--- src/rtl/mem_load_controller.sv ---
// Boot-time loader: streams the first N words into IM and the next M words into DM
// through registered *_load ports, holding the core in reset until loading completes.
module mem_load_controller #(
    parameter int ADDRESS_WIDTH = 11,
    parameter int DATA_WIDTH    = 32
) (
    input  logic                     clk,
    input  logic                     rst,
    input  logic                     start,
    input  logic [ADDRESS_WIDTH:0]   im_count,
    input  logic [ADDRESS_WIDTH:0]   dm_count,
    input  logic                     in_valid,
    input  logic [DATA_WIDTH-1:0]    in_data,
    output logic                     in_ready,
    output logic                     loading,
    output logic                     cpu_rst_n,
    output logic                     busy,
    output logic                     done,
    output logic                     im_cen_load,
    output logic                     im_wen_load,
    output logic                     im_oen_load,
    output logic [ADDRESS_WIDTH-1:0] im_addr_load,
    output logic [DATA_WIDTH-1:0]    im_datain_load,
    output logic                     dm_cen_load,
    output logic                     dm_wen_load,
    output logic                     dm_oen_load,
    output logic [ADDRESS_WIDTH-1:0] dm_addr_load,
    output logic [DATA_WIDTH-1:0]    dm_datain_load
);

    localparam int CW = ADDRESS_WIDTH + 1;
    localparam logic [CW-1:0] MAX_WORDS = {1'b1, {ADDRESS_WIDTH{1'b0}}};

    typedef enum logic [2:0] {
        S_IDLE,
        S_LOAD_IM,
        S_LOAD_DM,
        S_FLUSH,
        S_RUN
    } state_e;

    state_e                   state_q, state_d;
    logic [CW-1:0]            im_rem_q, im_rem_d;
    logic [CW-1:0]            dm_rem_q, dm_rem_d;
    logic [ADDRESS_WIDTH-1:0] im_ptr_q, im_ptr_d;
    logic [ADDRESS_WIDTH-1:0] dm_ptr_q, dm_ptr_d;
    logic                     im_wr_q, im_wr_d;
    logic                     dm_wr_q, dm_wr_d;
    logic [ADDRESS_WIDTH-1:0] im_addr_q, im_addr_d;
    logic [ADDRESS_WIDTH-1:0] dm_addr_q, dm_addr_d;
    logic [DATA_WIDTH-1:0]    im_data_q, im_data_d;
    logic [DATA_WIDTH-1:0]    dm_data_q, dm_data_d;

    logic [CW-1:0] im_clamped;
    logic [CW-1:0] dm_clamped;
    logic          accept;

    // Counts above the memory depth would otherwise wrap the write address.
    assign im_clamped = (im_count > MAX_WORDS) ? MAX_WORDS : im_count;
    assign dm_clamped = (dm_count > MAX_WORDS) ? MAX_WORDS : dm_count;

    // NOTE: every signal gets its default first so no path leaves one unassigned (no latches).
    always_comb begin
        state_d   = state_q;
        im_rem_d  = im_rem_q;
        dm_rem_d  = dm_rem_q;
        im_ptr_d  = im_ptr_q;
        dm_ptr_d  = dm_ptr_q;
        im_wr_d   = 1'b0;
        dm_wr_d   = 1'b0;
        im_addr_d = im_addr_q;
        dm_addr_d = dm_addr_q;
        im_data_d = im_data_q;
        dm_data_d = dm_data_q;
        in_ready  = (state_q == S_LOAD_IM) || (state_q == S_LOAD_DM);
        accept    = in_valid && in_ready;

        unique case (state_q)
            S_IDLE, S_RUN: begin
                if (start) begin
                    im_rem_d = im_clamped;
                    dm_rem_d = dm_clamped;
                    im_ptr_d = '0;
                    dm_ptr_d = '0;
                    if (im_clamped != '0)      state_d = S_LOAD_IM;
                    else if (dm_clamped != '0) state_d = S_LOAD_DM;
                    else                       state_d = S_FLUSH;
                end
            end
            S_LOAD_IM: begin
                if (accept) begin
                    im_wr_d   = 1'b1;
                    im_addr_d = im_ptr_q;
                    im_data_d = in_data;
                    im_rem_d  = im_rem_q - CW'(1);
                    if (im_rem_q == CW'(1)) begin
                        state_d = (dm_rem_q != '0) ? S_LOAD_DM : S_FLUSH;
                    end else begin
                        im_ptr_d = im_ptr_q + ADDRESS_WIDTH'(1);
                    end
                end
            end
            S_LOAD_DM: begin
                if (accept) begin
                    dm_wr_d   = 1'b1;
                    dm_addr_d = dm_ptr_q;
                    dm_data_d = in_data;
                    dm_rem_d  = dm_rem_q - CW'(1);
                    if (dm_rem_q == CW'(1)) begin
                        state_d = S_FLUSH;
                    end else begin
                        dm_ptr_d = dm_ptr_q + ADDRESS_WIDTH'(1);
                    end
                end
            end
            // The final registered write lands in memory during this cycle.
            S_FLUSH: state_d = S_RUN;
            default: state_d = S_IDLE;
        endcase
    end

    // NOTE: sequential state uses non-blocking assignments so all flops update together.
    always_ff @(posedge clk or posedge rst) begin
        if (rst) begin
            state_q   <= S_IDLE;
            im_rem_q  <= '0;
            dm_rem_q  <= '0;
            im_ptr_q  <= '0;
            dm_ptr_q  <= '0;
            im_wr_q   <= 1'b0;
            dm_wr_q   <= 1'b0;
            im_addr_q <= '0;
            dm_addr_q <= '0;
            im_data_q <= '0;
            dm_data_q <= '0;
        end else begin
            state_q   <= state_d;
            im_rem_q  <= im_rem_d;
            dm_rem_q  <= dm_rem_d;
            im_ptr_q  <= im_ptr_d;
            dm_ptr_q  <= dm_ptr_d;
            im_wr_q   <= im_wr_d;
            dm_wr_q   <= dm_wr_d;
            im_addr_q <= im_addr_d;
            dm_addr_q <= dm_addr_d;
            im_data_q <= im_data_d;
            dm_data_q <= dm_data_d;
        end
    end

    assign loading   = (state_q != S_RUN);
    assign cpu_rst_n = (state_q == S_RUN);
    assign done      = (state_q == S_RUN);
    assign busy      = (state_q == S_LOAD_IM) || (state_q == S_LOAD_DM) || (state_q == S_FLUSH);

    assign im_cen_load    = ~im_wr_q;
    assign im_wen_load    = ~im_wr_q;
    assign im_oen_load    = 1'b1;
    assign im_addr_load   = im_addr_q;
    assign im_datain_load = im_data_q;
    assign dm_cen_load    = ~dm_wr_q;
    assign dm_wen_load    = ~dm_wr_q;
    assign dm_oen_load    = 1'b1;
    assign dm_addr_load   = dm_addr_q;
    assign dm_datain_load = dm_data_q;

endmodule
--- config.mk ---
export PLATFORM = asap7
export DESIGN_NAME = mem_load_controller
export DESIGN_NICKNAME = d
export VERILOG_FILES = /design/src/rtl/mem_load_controller.sv
export SDC_FILE = /design/constraint.sdc
export NUM_CORES = 1
export LEC_CHECK = 0
export BUFFER_PORTS_ARGS = -buffer_cell BUFx2_ASAP7_75t_R
export CAP_MARGIN = 5
export CELL_PAD_IN_SITES_DETAIL_PLACEMENT = 1
export CELL_PAD_IN_SITES_GLOBAL_PLACEMENT = 1
export CORE_MARGIN = 2
export CORE_UTILIZATION = 45
export CORNER = BC
export DETAILED_ROUTE_END_ITERATION = 10
export MAX_ROUTING_LAYER = M5
export PLACE_DENSITY_LB_ADDON = 0.25
export SLEW_MARGIN = 40
export SYNTH_ARGS = -nofsm -noshare
export SYNTH_HDL_FRONTEND = slang
export SYNTH_SLANG_ARGS = --single-unit
--- constraint.sdc ---
# times in ps, capacitances in fF
create_clock -name clk -period 330 [get_ports clk]
set_input_delay 0 -clock clk [delete_from_list [all_inputs] [get_ports clk]]
set_output_delay 0 -clock clk [all_outputs]
set_load 2 [all_outputs]
======== After elaboration in Yosys (flattened, before gate mapping) ========
Index checks and enable logic that the tools add are counted.
storage, ports and cells
  flip-flop bits (word level) ............. 137
  logic and storage cells ................. 77
  input bits .............................. 60
  output and inout bits ................... 97
operators by class
  $lt $le $gt $ge ......................... 2
  bitwise operators ....................... 2
  $add $sub $neg .......................... 4
  reduce and logical (&&, ||, !) cells .... 17
  eq/ne operators ......................... 14
  muxes and demuxes ....................... 27
operator list
  kind                                                count
  two-way mux 12 bit                                  6
  two-way mux 11 bit                                  5
  case mux 12 bit (2 select lines)                    2
  case mux 11 bit (2 select lines)                    2
  nonzero test 12 bit                                 3
  == test 12 x 1 -> 1 bit, second input constant      2
  > comparator 12 bit, second input constant          2
  subtractor 12 x 1 -> 12 bit, second input constant  2
  adder 11 x 1 -> 11 bit, second input constant       2
  two-way mux 3 bit                                   5
  != test 2 bit, second input constant                7
  case mux 3 bit (4 select lines)                     1
  AND reduction 4 bit                                 2
  == test 3 x 2 -> 1 bit, second input constant       2
  AND reduction 3 bit                                 2
  two-way mux 1 bit                                   5
  AND reduction 5 bit                                 1
  AND reduction 2 bit                                 2
  nonzero test 2 bit                                  2
  == test 3 x 1 -> 1 bit, second input constant       1
  == test 3 bit, second input constant                1
  logical NOT 3 bit                                   1
  != test 3 bit, second input constant                1
  logical OR 1 bit                                    2
  other kinds (4)                                     5

======== Logic depth before layout (Yosys ltp) ========
Gate-level depths: netlist of run 1.
  word-level depth ........................ 7
  mapped depth ............................ 8
  depth with buffers taken out ............ 5

======== Least setup slack after synthesis of run 1 ========
No wires, ideal clock.
  path kind ............................... register -> register
  start ................................... register state_q[0]
  end ..................................... register dm_ptr_q[6]
  period minus slack after synthesis ...... 210.9 ps
  cell stages (with the launch flop) ...... 8
  data arrival time ....................... 196.3 ps
  setup slack ............................. 119.1 ps
  data required time ...................... 315.4 ps
  cells stage by stage .................... DFFASRHQNx1 > BUFx4f > AND2x2 > OR5x1 > OAI21x1 > BUFx3 > OA21x2 > OA21x2
on the way
  longest elaborated chain between the ends .. 5
  elaborated cells on any way between the ends .. 13
ends and longest elaborated chain
  element                                                                  RTL line  source
  start, declared                                                          42        state_e state_q, state_d;
  start signal, assigned                                                   137       state_q <= state_d;
  == test 3 x 1 -> 1 bit / == test 3 x 2 -> 1 bit (equally long branches)  75, 78
  logical OR 1 bit                                                         75        in_ready = (state_q == S_LOAD_IM) || (state_q == S_LOAD_DM);
  logical AND 1 bit                                                        76        accept = in_valid && in_ready;
  != test 2 bit (no source line)                                           -
  AND reduction 4 bit (no source line)                                     -
  end signal, assigned                                                     141       dm_ptr_q <= dm_ptr_d;
  end, declared                                                            46        logic [ADDRESS_WIDTH-1:0] dm_ptr_q, dm_ptr_d;
Parallel ways exist; a longest one is shown, timed or not.
A chain may end at the register's enable or synchronous reset.

======== Worst setup path in the final report of run 1 ========
  start ................................... register state_q[1]
  end ..................................... register dm_ptr_q[10]
The elaborated chain is that of the path after synthesis.

==> results.sh, run 1 <==
export IMPL_yosysSeqAreaShare_pct=50.5
export IMPL_m2_length_mm=1.17
export IMPL_synth_area_per_cell_um2=0.143
export IMPL_startpoint="state_q[1]$_DFFE_PP0P_"
export IMPL_die_h_um=19.1
export IMPL_power_density_nw_per_um2=11900
export IMPL_via_count=9266
export IMPL_p_leak_nw=85.1
export IMPL_layout_commonest_cell="BUFx2"
export IMPL_cp_start_kind="register"
export IMPL_diodes=0
export IMPL_post_route_cells_drive_above_1_share_pct=53.6
export IMPL_root_buffer="BUFx4"
export IMPL_cts_max_path_buffers=2
export IMPL_status="finished, final reports clean"
export IMPL_cp_arrival_ps=335
export IMPL_cts_tree="done"
export IMPL_synthesis_area_um2=103
export IMPL_htreeDepth=4
export IMPL_drv_cap=0
export IMPL_cp_required_ps=386
export IMPL_fill_cells=1840
export IMPL_ios=157
export IMPL_drt_iter0_markers=167
export IMPL_setup_violations_final=0
export IMPL_core_um2=224
export IMPL_finalClockSkew_ps=4.25
export IMPL_dominantRegCellSynth="DFFASRHQNx1"
export IMPL_cp_max_fo=20
export IMPL_port_buffers=154
export IMPL_fmax_mhz=3580
export IMPL_clock_sinks=137
export IMPL_min_period_ps=279
export IMPL_power_mw=1.75
export IMPL_die_w_um=19.1
export IMPL_ys_warn_count=1
export IMPL_initial_utilization_pct=46.0
export IMPL_grt_pass1_wl_mm=4.80
export IMPL_wl_mm=3.30
export IMPL_clkTransAtPathRegs_ps=12
export IMPL_place_hpwl_mm=1.81
export IMPL_dr_wl_m3_mm=1.70
export IMPL_crit_end="dm_ptr_q[10]$_DFFE_PP0P_"
export IMPL_rrSetupSlack_ps=51
export IMPL_track_usage_pct=13.3
export IMPL_clkLatencyLatePin_ps=63
export IMPL_num_rows=55
export IMPL_cts_setup_buffers=0
export IMPL_reg2regPathDepth=5
export IMPL_rsz0062_at_grt="false"
export IMPL_slew_headroom_pct=62.1
export IMPL_detail_route_first_pass_iterations=4
export IMPL_cpPeakStageDelay_ps=67
export IMPL_totalNegativeSetupSlack_ps=0
export IMPL_drc=0
export IMPL_final_util_pct=65.8
export IMPL_async_flop_share_pct=100
export IMPL_nets=1345
export IMPL_ant_nets=0
export IMPL_hold_viol_final=0
export IMPL_netlist_instances=719
export IMPL_yosysUniqueCellTypes=39
export IMPL_syn_to_final_growth_pct=43.1
export IMPL_vias_per_cell=6.58
export IMPL_mostFrequentLayoutCells="BUFx2 (445), TIEHIx1 (139), DFFASRHQNx1 (137), INVx1 (115), OA21x2 (102)"
export IMPL_grt_max_degree=63
export IMPL_regToRegEndpoint="dm_ptr_q[10]$_DFFE_PP0P_"
export IMPL_grt_pass1_vias=8508
export IMPL_path_cells="AND3x1 -> AO31x2 -> OAI21x1 -> OR5x1 -> AND3x2"
export IMPL_vdd_ir_drop_max_v=0.00434
export IMPL_fin_crit_sh_pct=84.6
export IMPL_overflow=0
export IMPL_tightest_slew_ps=121
export IMPL_min_path_type="input port to asynchronous set/reset pin"
export IMPL_timing_rr_start="state_q[1]$_DFFE_PP0P_"
export IMPL_cp_slowest_cell="DFFASRHQNx1"
export IMPL_crit_type="register to register"
export IMPL_m4_length_um=347
export IMPL_numCtsBuffers=17
export IMPL_die_area_um2=366
export IMPL_post_cts_resized=0
export IMPL_wire_per_inst_um=2.34
export IMPL_slew_violations=0
export IMPL_gp_congestion=0.589
export IMPL_synth_seq_cells=137
export IMPL_end_kind="register"
synthesized netlist by cell type, types with 4 or more instances:
cell / instances / area, µm²
AOI22x1: 6 / 0.875
OA211x2: 8 / 0.933
OA21x2: 102 / 10.4
AND2x2: 13 / 1.14
AOI21x1: 7 / 0.816
AO32x1: 5 / 0.583
OR2x2: 71 / 6.21
OR5x1: 7 / 0.816
NOR2x1: 11 / 0.962
AO31x2: 4 / 0.933
AND3x1: 25 / 2.19
AO22x1: 4 / 0.525
NAND2x1: 36 / 3.15
AND4x1: 11 / 1.12
OR3x1: 19 / 1.66
AO21x1: 36 / 3.15
DFFASRHQNx1: 137 / 51.9
INVx1: 116 / 5.07
AND5x1: 7 / 0.816
BUFx2: 37 / 2.70
OAI21x1: 19 / 2.22
OR4x1: 10 / 1.02
report_power, final:
part	leakage, nW	switching (mW)	total [mW]	internal [mW]
Sequential	15.6	0.0831	0.661	0.578
Clock	4.64	0.281	0.647	0.366
Combinational	64.9	0.202	0.440	0.238
Total	85.1	0.566	1.75	1.18
flip-flops by register name, summed over array words and instances, names as in the netlist:
register / count
dm_wr_q: 1
im_rem_q: 12
im_addr_load: 11
im_ptr_q: 11
dm_datain_load: 32
dm_addr_load: 11
state_q: 3
im_wr_q: 1
im_datain_load: 32
dm_ptr_q: 11
dm_rem_q: 12
area by class of cell:
class / count / area, µm² / area share (%)
inverter: 119 / 5.28 / 3.58
tie: 139 / 6.08 / 4.13
multi-input combinational: 418 / 42.2 / 28.6
sequential: 137 / 51.9 / 35.3
clock buffer: 21 / 4.08 / 2.77
tap: 110 / 3.21 / 2.18
timing repair buffer: 453 / 33.3 / 22.6
clock inverter: 11 / 1.22 / 0.832
metal layers:
metal | GRT usage, % | share of wire, % | vias to the layer above
M5 | 1.98 | 2.5 | 0
M1 | - | - | 3372
M3 | 21.6 | 52 | 617
M7 | - | 0 | -
M2 | 22.3 | 35 | 5195
M6 | - | 0 | 0
M4 | 3.58 | 11 | 82
cell families after synthesis:
family	Yosys count	share of synthesized area (%)
and+or+nand+nor	216	19.3
AOI/OAI and AO/OA	200	21.3
buffers and inverters	163	8.49
DFF	137	50.5
xor gates and xnor gates	2	0.326
other	1	0.0425
critical path: cells and delay by family (launching register included):
family / cells / cell delay [ps]
AOI/OAI and AO/OA: 2 / 104
and+or+nand+nor: 3 / 98
DFF: 1 / 67
worst min-delay path by stage:
stage                                     end  slack [ps]  depth (start not counted)         from
6_report       im_datain_load[30]$_DFFE_PP0P_         0.5                          6          rst
5_1_grt        im_datain_load[28]$_DFFE_PP0P_         0.7                          6  in_data[28]
4_1_cts               im_rem_q[7]$_DFFE_PP0P_         -36                          3  im_count[7]
3_5_place_dp          dm_rem_q[3]$_DFFE_PP0P_          17                          3  dm_count[3]
3_3_place_gp          dm_rem_q[3]$_DFFE_PP0P_          17                          3  dm_count[3]
2_1_floorplan         dm_rem_q[3]$_DFFE_PP0P_           1                          2  dm_count[3]
repair_timing:
action	CTS	global route
hold buffers	224	66
endpoints found under the setup margin	0	0
endpoints found under the hold margin	162	93
metrics by stage:
stage | worst slack, ps | instances | area [µm²] | hold WS (ps)
floorplan | 74.4 | 857 | 109 | 1.02
global placement | 58.9 | 1086 | 121 | 17.3
detailed placement | 57.2 | 1086 | 121 | 17.2
CTS | 53.3 | 1342 | 142 | -35.9
global route | 40.7 | 1408 | 147 | 0.726
finish | 50.8 | 1408 | 147 | 0.460
(Power assumes the default switching activity.)
==> run 2, diff against run 1 <==
- clock period: 330 -> 275 ps (I/O delays scaled with it)
==> run 2 against run 1 <==
Effect of this change: cell count is 0.64% higher; clock skew is 0.26 ps higher; sequential cell count stayed put.
==> results.sh, run 2 (synthesized netlist as in run 1, its figures left out) <==
export IMPL_status="finished, final reports clean"
export IMPL_rsz0062_at_grt="false"
export IMPL_core_um2=224
export IMPL_clkTransAtPathRegs_ps=13
export IMPL_drt_iter0_markers=241
export IMPL_port_buffers=154
export IMPL_cp_arrival_ps=314
export IMPL_m4_usage_pct=3.41
export IMPL_ant_nets=0
export IMPL_drc=0
export IMPL_slew_violations=0
export IMPL_layout_commonest_cell="BUFx2"
export IMPL_rrSetupSlack_ps=9
export IMPL_fin_crit_sh_pct=96.8
export IMPL_cp_start_kind="register"
export IMPL_power_density_nw_per_um2=14200
export IMPL_die_area_um2=366
export IMPL_overflow=0
export IMPL_via_count=9613
export IMPL_wl_mm=3.62
export IMPL_cpPeakStageDelay_ps=67
export IMPL_fmax_mhz=3760
export IMPL_p_leak_nw=86.3
export IMPL_cp_max_fo=15
export IMPL_design_area_um2=148
export IMPL_clock_sinks=137
export IMPL_grtUsagem3_pct=22.8
export IMPL_die_h_um=19.1
export IMPL_drv_cap=0
export IMPL_setup_violations_final=0
export IMPL_path_cells="AND3x1 -> AO31x2 -> OA21x2 -> AND3x1 -> BUFx2 -> AO221x1 -> BUFx2"
export IMPL_wire_per_inst_um=2.56
export IMPL_grt_pass1_vias=8575
export IMPL_num_rows=55
export IMPL_totalNegativeSetupSlack_ps=0
export IMPL_ios=157
export IMPL_initial_utilization_pct=46.0
export IMPL_gp_congestion=0.587
export IMPL_grt_use_m2_pct=23.5
export IMPL_cts_max_path_buffers=2
export IMPL_cts_tree="done"
export IMPL_grt_pass1_wl_mm=4.98
export IMPL_dpl_instance_area_um2=122
export IMPL_holdWs_ps=2.14
export IMPL_hold_viol_final=0
export IMPL_diodes=0
export IMPL_grt_busiest_layer="M2"
export IMPL_setup_ws_ps=8.79
export IMPL_tightest_slew_ps=155
export IMPL_end_kind="register"
export IMPL_nets=1354
export IMPL_finalClockSkew_ps=4.50
export IMPL_post_place_ws_ps=40.0
export IMPL_die_w_um=19.1
export IMPL_slew_headroom_pct=51.5
export IMPL_cp_slowest_cell="DFFASRHQNx1"
export IMPL_detail_route_first_pass_iterations=4
export IMPL_place_hpwl_mm=1.82
export IMPL_min_path_type="input port to register"
export IMPL_root_buffer="BUFx4"
export IMPL_vias_per_cell=6.78
export IMPL_min_period_ps=266
export IMPL_syn_to_final_growth_pct=44.2
export IMPL_cp_required_ps=323
export IMPL_track_usage_pct=14.0
export IMPL_crit_type="register to register"
export IMPL_post_route_cells_drive_above_1_share_pct=53.9
export IMPL_htreeDepth=4
export IMPL_numCtsBuffers=17
export IMPL_clkLatencyLatePin_ps=62
export IMPL_power_mw=2.11
export IMPL_grt_max_degree=53
export IMPL_vdd_ir_drop_max_v=0.00475
export IMPL_mostFrequentLayoutCells="BUFx2 (445), TIEHIx1 (139), DFFASRHQNx1 (137), INVx1 (115), OA21x2 (102)"
-- run 2: cell count changes in the layout (fill, tap and decap cells not counted) --
| cell | previous run | this run |
|---|---|---|
| BUFx12 | 2 | 1 |
| INVx4 | 2 | 6 |
| BUFx8 | 1 | 2 |
| BUFx6f | 2 | 5 |
| CKINVDCx6p67 | 0 | 1 |
| BUFx3 | 7 | 13 |
| INVx3 | 4 | 2 |
| INVx5 | 5 | 2 |
-- run 2: stage by stage --
step | std cells | util [%]
detailed placement | 1095 | 54.4
finish | 1417 | 66.3
floorplan | 857 | -
CTS | 1356 | 64.3
global placement | 1095 | 54.4
global route | 1417 | 66.3
-- run 2: path summary, 6_finish.rpt --
path,startpoint,end,depth (start not counted)
max reg2reg,state_q[1]$_DFFE_PP0P_,im_rem_q[5]$_DFFE_PP0P_,7
min in group asynchronous,rst,im_ptr_q[6]$_DFFE_PP0P_,7
min reg2reg,dm_rem_q[11]$_DFFE_PP0P_,dm_rem_q[11]$_DFFE_PP0P_,1
min,in_valid,im_rem_q[11]$_DFFE_PP0P_,5
max,state_q[1]$_DFFE_PP0P_,im_rem_q[5]$_DFFE_PP0P_,7
max in group asynchronous,rst,im_addr_load[8]$_DFFE_PP0P_,7
-- run 2: power breakdown --
group	internal, mW	switching [mW]
logic	0.286	0.248
clock network	0.431	0.352
registers	0.694	0.103
total	1.41	0.703
-- run 2: layer usage --
layer	vias to the layer above	routed length [µm]
M1	3390	-
M2	5378	1210
M3	750	1910
M4	95	404
M5	0	104
M6	0	0
M7	-	0
-- run 2: area by class of cell --
type / instances / area (µm²)
fill: 1809 / 75.3
tap: 110 / 3.21
clock buffer: 21 / 4.02
clock inverter: 11 / 1.47
sequential: 137 / 51.9
tie: 139 / 6.08
inverter: 119 / 5.28
multi-input combinational: 418 / 42.2
timing repair buffer: 462 / 34.2
-- run 2: critical path, delay by kind of cell, from the launching register on --
family / cells / cell delay, ps
buf+inv: 2 / 26
compound gates: 3 / 89
flops: 1 / 67
simple gates: 2 / 64
-- run 2: repair_timing --
item	4_1_cts	5_1_grt
setup buffers	0	0
hold buffers	229	61
endpoints found under the hold margin	148	34
resized for setup	0	0
setup endpoints to repair	0	0
==> run 3, diff against run 2 <==
--- a/config.mk
+++ b/config.mk
@@ -8,8 +8,6 @@
 export BUFFER_PORTS_ARGS = -buffer_cell BUFx2_ASAP7_75t_R
 export CAP_MARGIN = 5
-export CELL_PAD_IN_SITES_DETAIL_PLACEMENT = 1
-export CELL_PAD_IN_SITES_GLOBAL_PLACEMENT = 1
 export CORE_MARGIN = 2
-export CORE_UTILIZATION = 45
+export CORE_UTILIZATION = 55
 export CORNER = BC
 export DETAILED_ROUTE_END_ITERATION = 10
==> constraint.sdc (replaced) <==
# times in ps, capacitances in fF
create_clock -name clk -period 275 [get_ports clk]
set_input_delay 68.75 -clock clk [delete_from_list [all_inputs] [get_ports clk]]
set_output_delay 68.75 -clock clk [all_outputs]
set_load 2 [all_outputs]
==> run 3 against run 2 <==
Effect of this change: design area decreased by 15%; sequential cell count is the same; global-route usage down 2.8 points; worst setup slack lost 0.15 ps; critical endpoint is now in_ready; maximum frequency hardly changed; count of clock-buffer cells in the layout down 2; register-to-register slack improved by 12 ps; first-iteration DRC count is 36% lower; clock power shrank 4.5%; sequential power about the same; wire length shrank 38%.
==> results.sh, run 3 (synthesized netlist as in run 1, its figures left out) <==
export IMPL_post_route_cells_drive_above_1_share_pct=40.9
export IMPL_slew_violations=0
export IMPL_grt_pass1_vias=6781
export IMPL_detail_route_first_pass_iterations=4
export IMPL_wl_mm=2.26
export IMPL_holdWs_ps=21.3
export IMPL_die_h_um=17.7
export IMPL_overflow=0
export IMPL_end_kind="output pin"
export IMPL_track_usage_pct=11.2
export IMPL_setup_ws_ps=8.64
export IMPL_finalClockSkew_ps=3.90
export IMPL_cts_max_path_buffers=2
export IMPL_fmax_mhz=3750
export IMPL_min_path_type="input port to asynchronous set/reset pin"
export IMPL_m4_length_um=224
export IMPL_cp_start_kind="register"
export IMPL_cp_arrival_ps=198
export IMPL_cp_max_fo=7
export IMPL_m2_length_um=929
export IMPL_timing_rr_start="state_q[1]$_DFFE_PP0P_"
export IMPL_rsz0062_at_grt="false"
export IMPL_vias_per_cell=6.78
export IMPL_ant_nets=0
export IMPL_place_inst=1082
export IMPL_num_rows=50
export IMPL_cp_required_ps=206
export IMPL_clkLatencyLatePin_ps=62
export IMPL_mostFrequentLayoutCells="BUFx2 (154), TIEHIx1 (139), DFFASRHQNx1 (137), INVx1 (115), OA21x2 (102)"
export IMPL_netSwitchingFraction_pct=32.2
export IMPL_place_hpwl_mm=1.69
export IMPL_grt_pass1_wl_mm=3.52
export IMPL_crit_type="register to output pin"
export IMPL_p_seq_share_pct=40.6
export IMPL_ios=157
export IMPL_clock_sinks=137
export IMPL_final_util_pct=68.9
export IMPL_post_place_ws_ps=26.2
export IMPL_clkTransAtPathRegs_ps=13
export IMPL_slew_headroom_pct=68.4
export IMPL_nets=1066
export IMPL_die_w_um=17.7
export IMPL_fill_cells=1026
export IMPL_min_period_ps=266
export IMPL_drv_cap=0
export IMPL_switchingPower_mw=0.630
export IMPL_cts_tree="done"
export IMPL_dr_wl_m3_mm=1.04
export IMPL_diodes=0
export IMPL_hold_viol_final=0
export IMPL_wire_per_inst_um=2.02
export IMPL_internal_power_mw=1.32
export IMPL_port_buffers=154
export IMPL_die_area_um2=312
export IMPL_root_buffer="BUFx4"
export IMPL_drc=0
export IMPL_tightest_slew_ps=101
export IMPL_layout_commonest_cell="BUFx2"
export IMPL_numCtsBuffers=17
export IMPL_p_leak_nw=70.5
export IMPL_startpoint="state_q[2]$_DFFE_PP0P_"
export IMPL_totalNegativeSetupSlack_ps=0
export IMPL_fin_crit_sh_pct=96.9
export IMPL_status="finished, final reports clean"
export IMPL_grt_max_degree=44
export IMPL_power_frac_comb_pct=21.2
export IMPL_clock_power_share_pct=38.3
export IMPL_power_density_nw_per_um2=15400
export IMPL_core_um2=184
export IMPL_fin_cells=1118
export IMPL_vdd_ir_drop_max_v=0.00539
export IMPL_htreeDepth=4
export IMPL_hold_buffers=0
export IMPL_syn_to_final_growth_pct=23.1
export IMPL_drt_iter0_markers=154
export IMPL_gp_congestion=0.634
export IMPL_setup_violations_final=0
export IMPL_initial_utilization_pct=56.0
export IMPL_via_count=7585
## run 3: cell types whose count changed in the layout (fill, tap and decap cells not counted)
cell          delta
INVx3            +2
BUFx12           +1
BUFx3            +4
BUFx8            -2
INVx4            -1
INVx5            +1
CKINVDCx6p67     -1
BUFx2          -291
BUFx6f           -2
## run 3: timing repair
item,CTS,global route
setup buffers,4,1
gates cloned,0,0
gates resized for setup,0,0
endpoints found under the setup margin,1,1
## run 3: worst paths after layout
kind,end,depth (start not counted),slack [ps]
setup / recovery,in_ready,4,9
hold / removal,dm_rem_q[9]$_DFFE_PP0P_,2,21
setup reg to reg,dm_rem_q[7]$_DFFE_PP0P_,8,21
hold reg to reg,dm_rem_q[11]$_DFFE_PP0P_,1,44
max in group asynchronous,dm_datain_load[9]$_DFFE_PP0P_,3,169
min in group clk,dm_rem_q[3]$_DFFE_PP0P_,3,22
## run 3: metrics by stage
stage	area, µm²	power [mW]
finish	127	1.95
global route	127	2.01
CTS	127	1.96
detailed placement	121	1.22
global placement	121	1.21
floorplan	109	1.12
## run 3: area by class of cell
| cell class | count | area, µm² | area share (%) |
|---|---|---|---|
| Clock buffer | 19 | 3.83 | 3.03 |
| Tie cell | 139 | 6.08 | 4.80 |
| Multi-Input combinational cell | 418 | 42.2 | 33.3 |
| Clock inverter | 12 | 1.28 | 1.01 |
| Sequential cell | 137 | 51.9 | 41.0 |
| Tap cell | 100 | 2.92 | 2.30 |
| Timing Repair Buffer | 174 | 13.2 | 10.4 |
| Inverter | 119 | 5.28 | 4.17 |
## run 3: worst max-delay path, cell delays in order, from the launching register on
cell	delay [ps]
DFFASRHQNx1	58
INVx1	22
OR3x1	28
NAND2x1	11
BUFx2	16
## run 3: power by group through the flow
| stage | clock, mW | sequential [mW] | combinational [mW] |
|---|---|---|---|
| 2_1_floorplan | 0 | 0.777 | 0.346 |
| 3_3_place_gp | 0 | 0.804 | 0.410 |
| 3_5_place_dp | 0 | 0.804 | 0.414 |
| 4_1_cts | 0.753 | 0.792 | 0.415 |
| 5_1_grt | 0.778 | 0.798 | 0.434 |
| 6_report | 0.748 | 0.793 | 0.413 |
## run 3: routing by layer
layer	vias to the layer above	track usage (%)	share of wire, %
M6	0	-	0
M4	72	2.64	9.9
M3	528	16.1	46
M5	0	2.21	2.6
M1	2814	-	-
M2	4171	21.1	41
M7	-	-	0
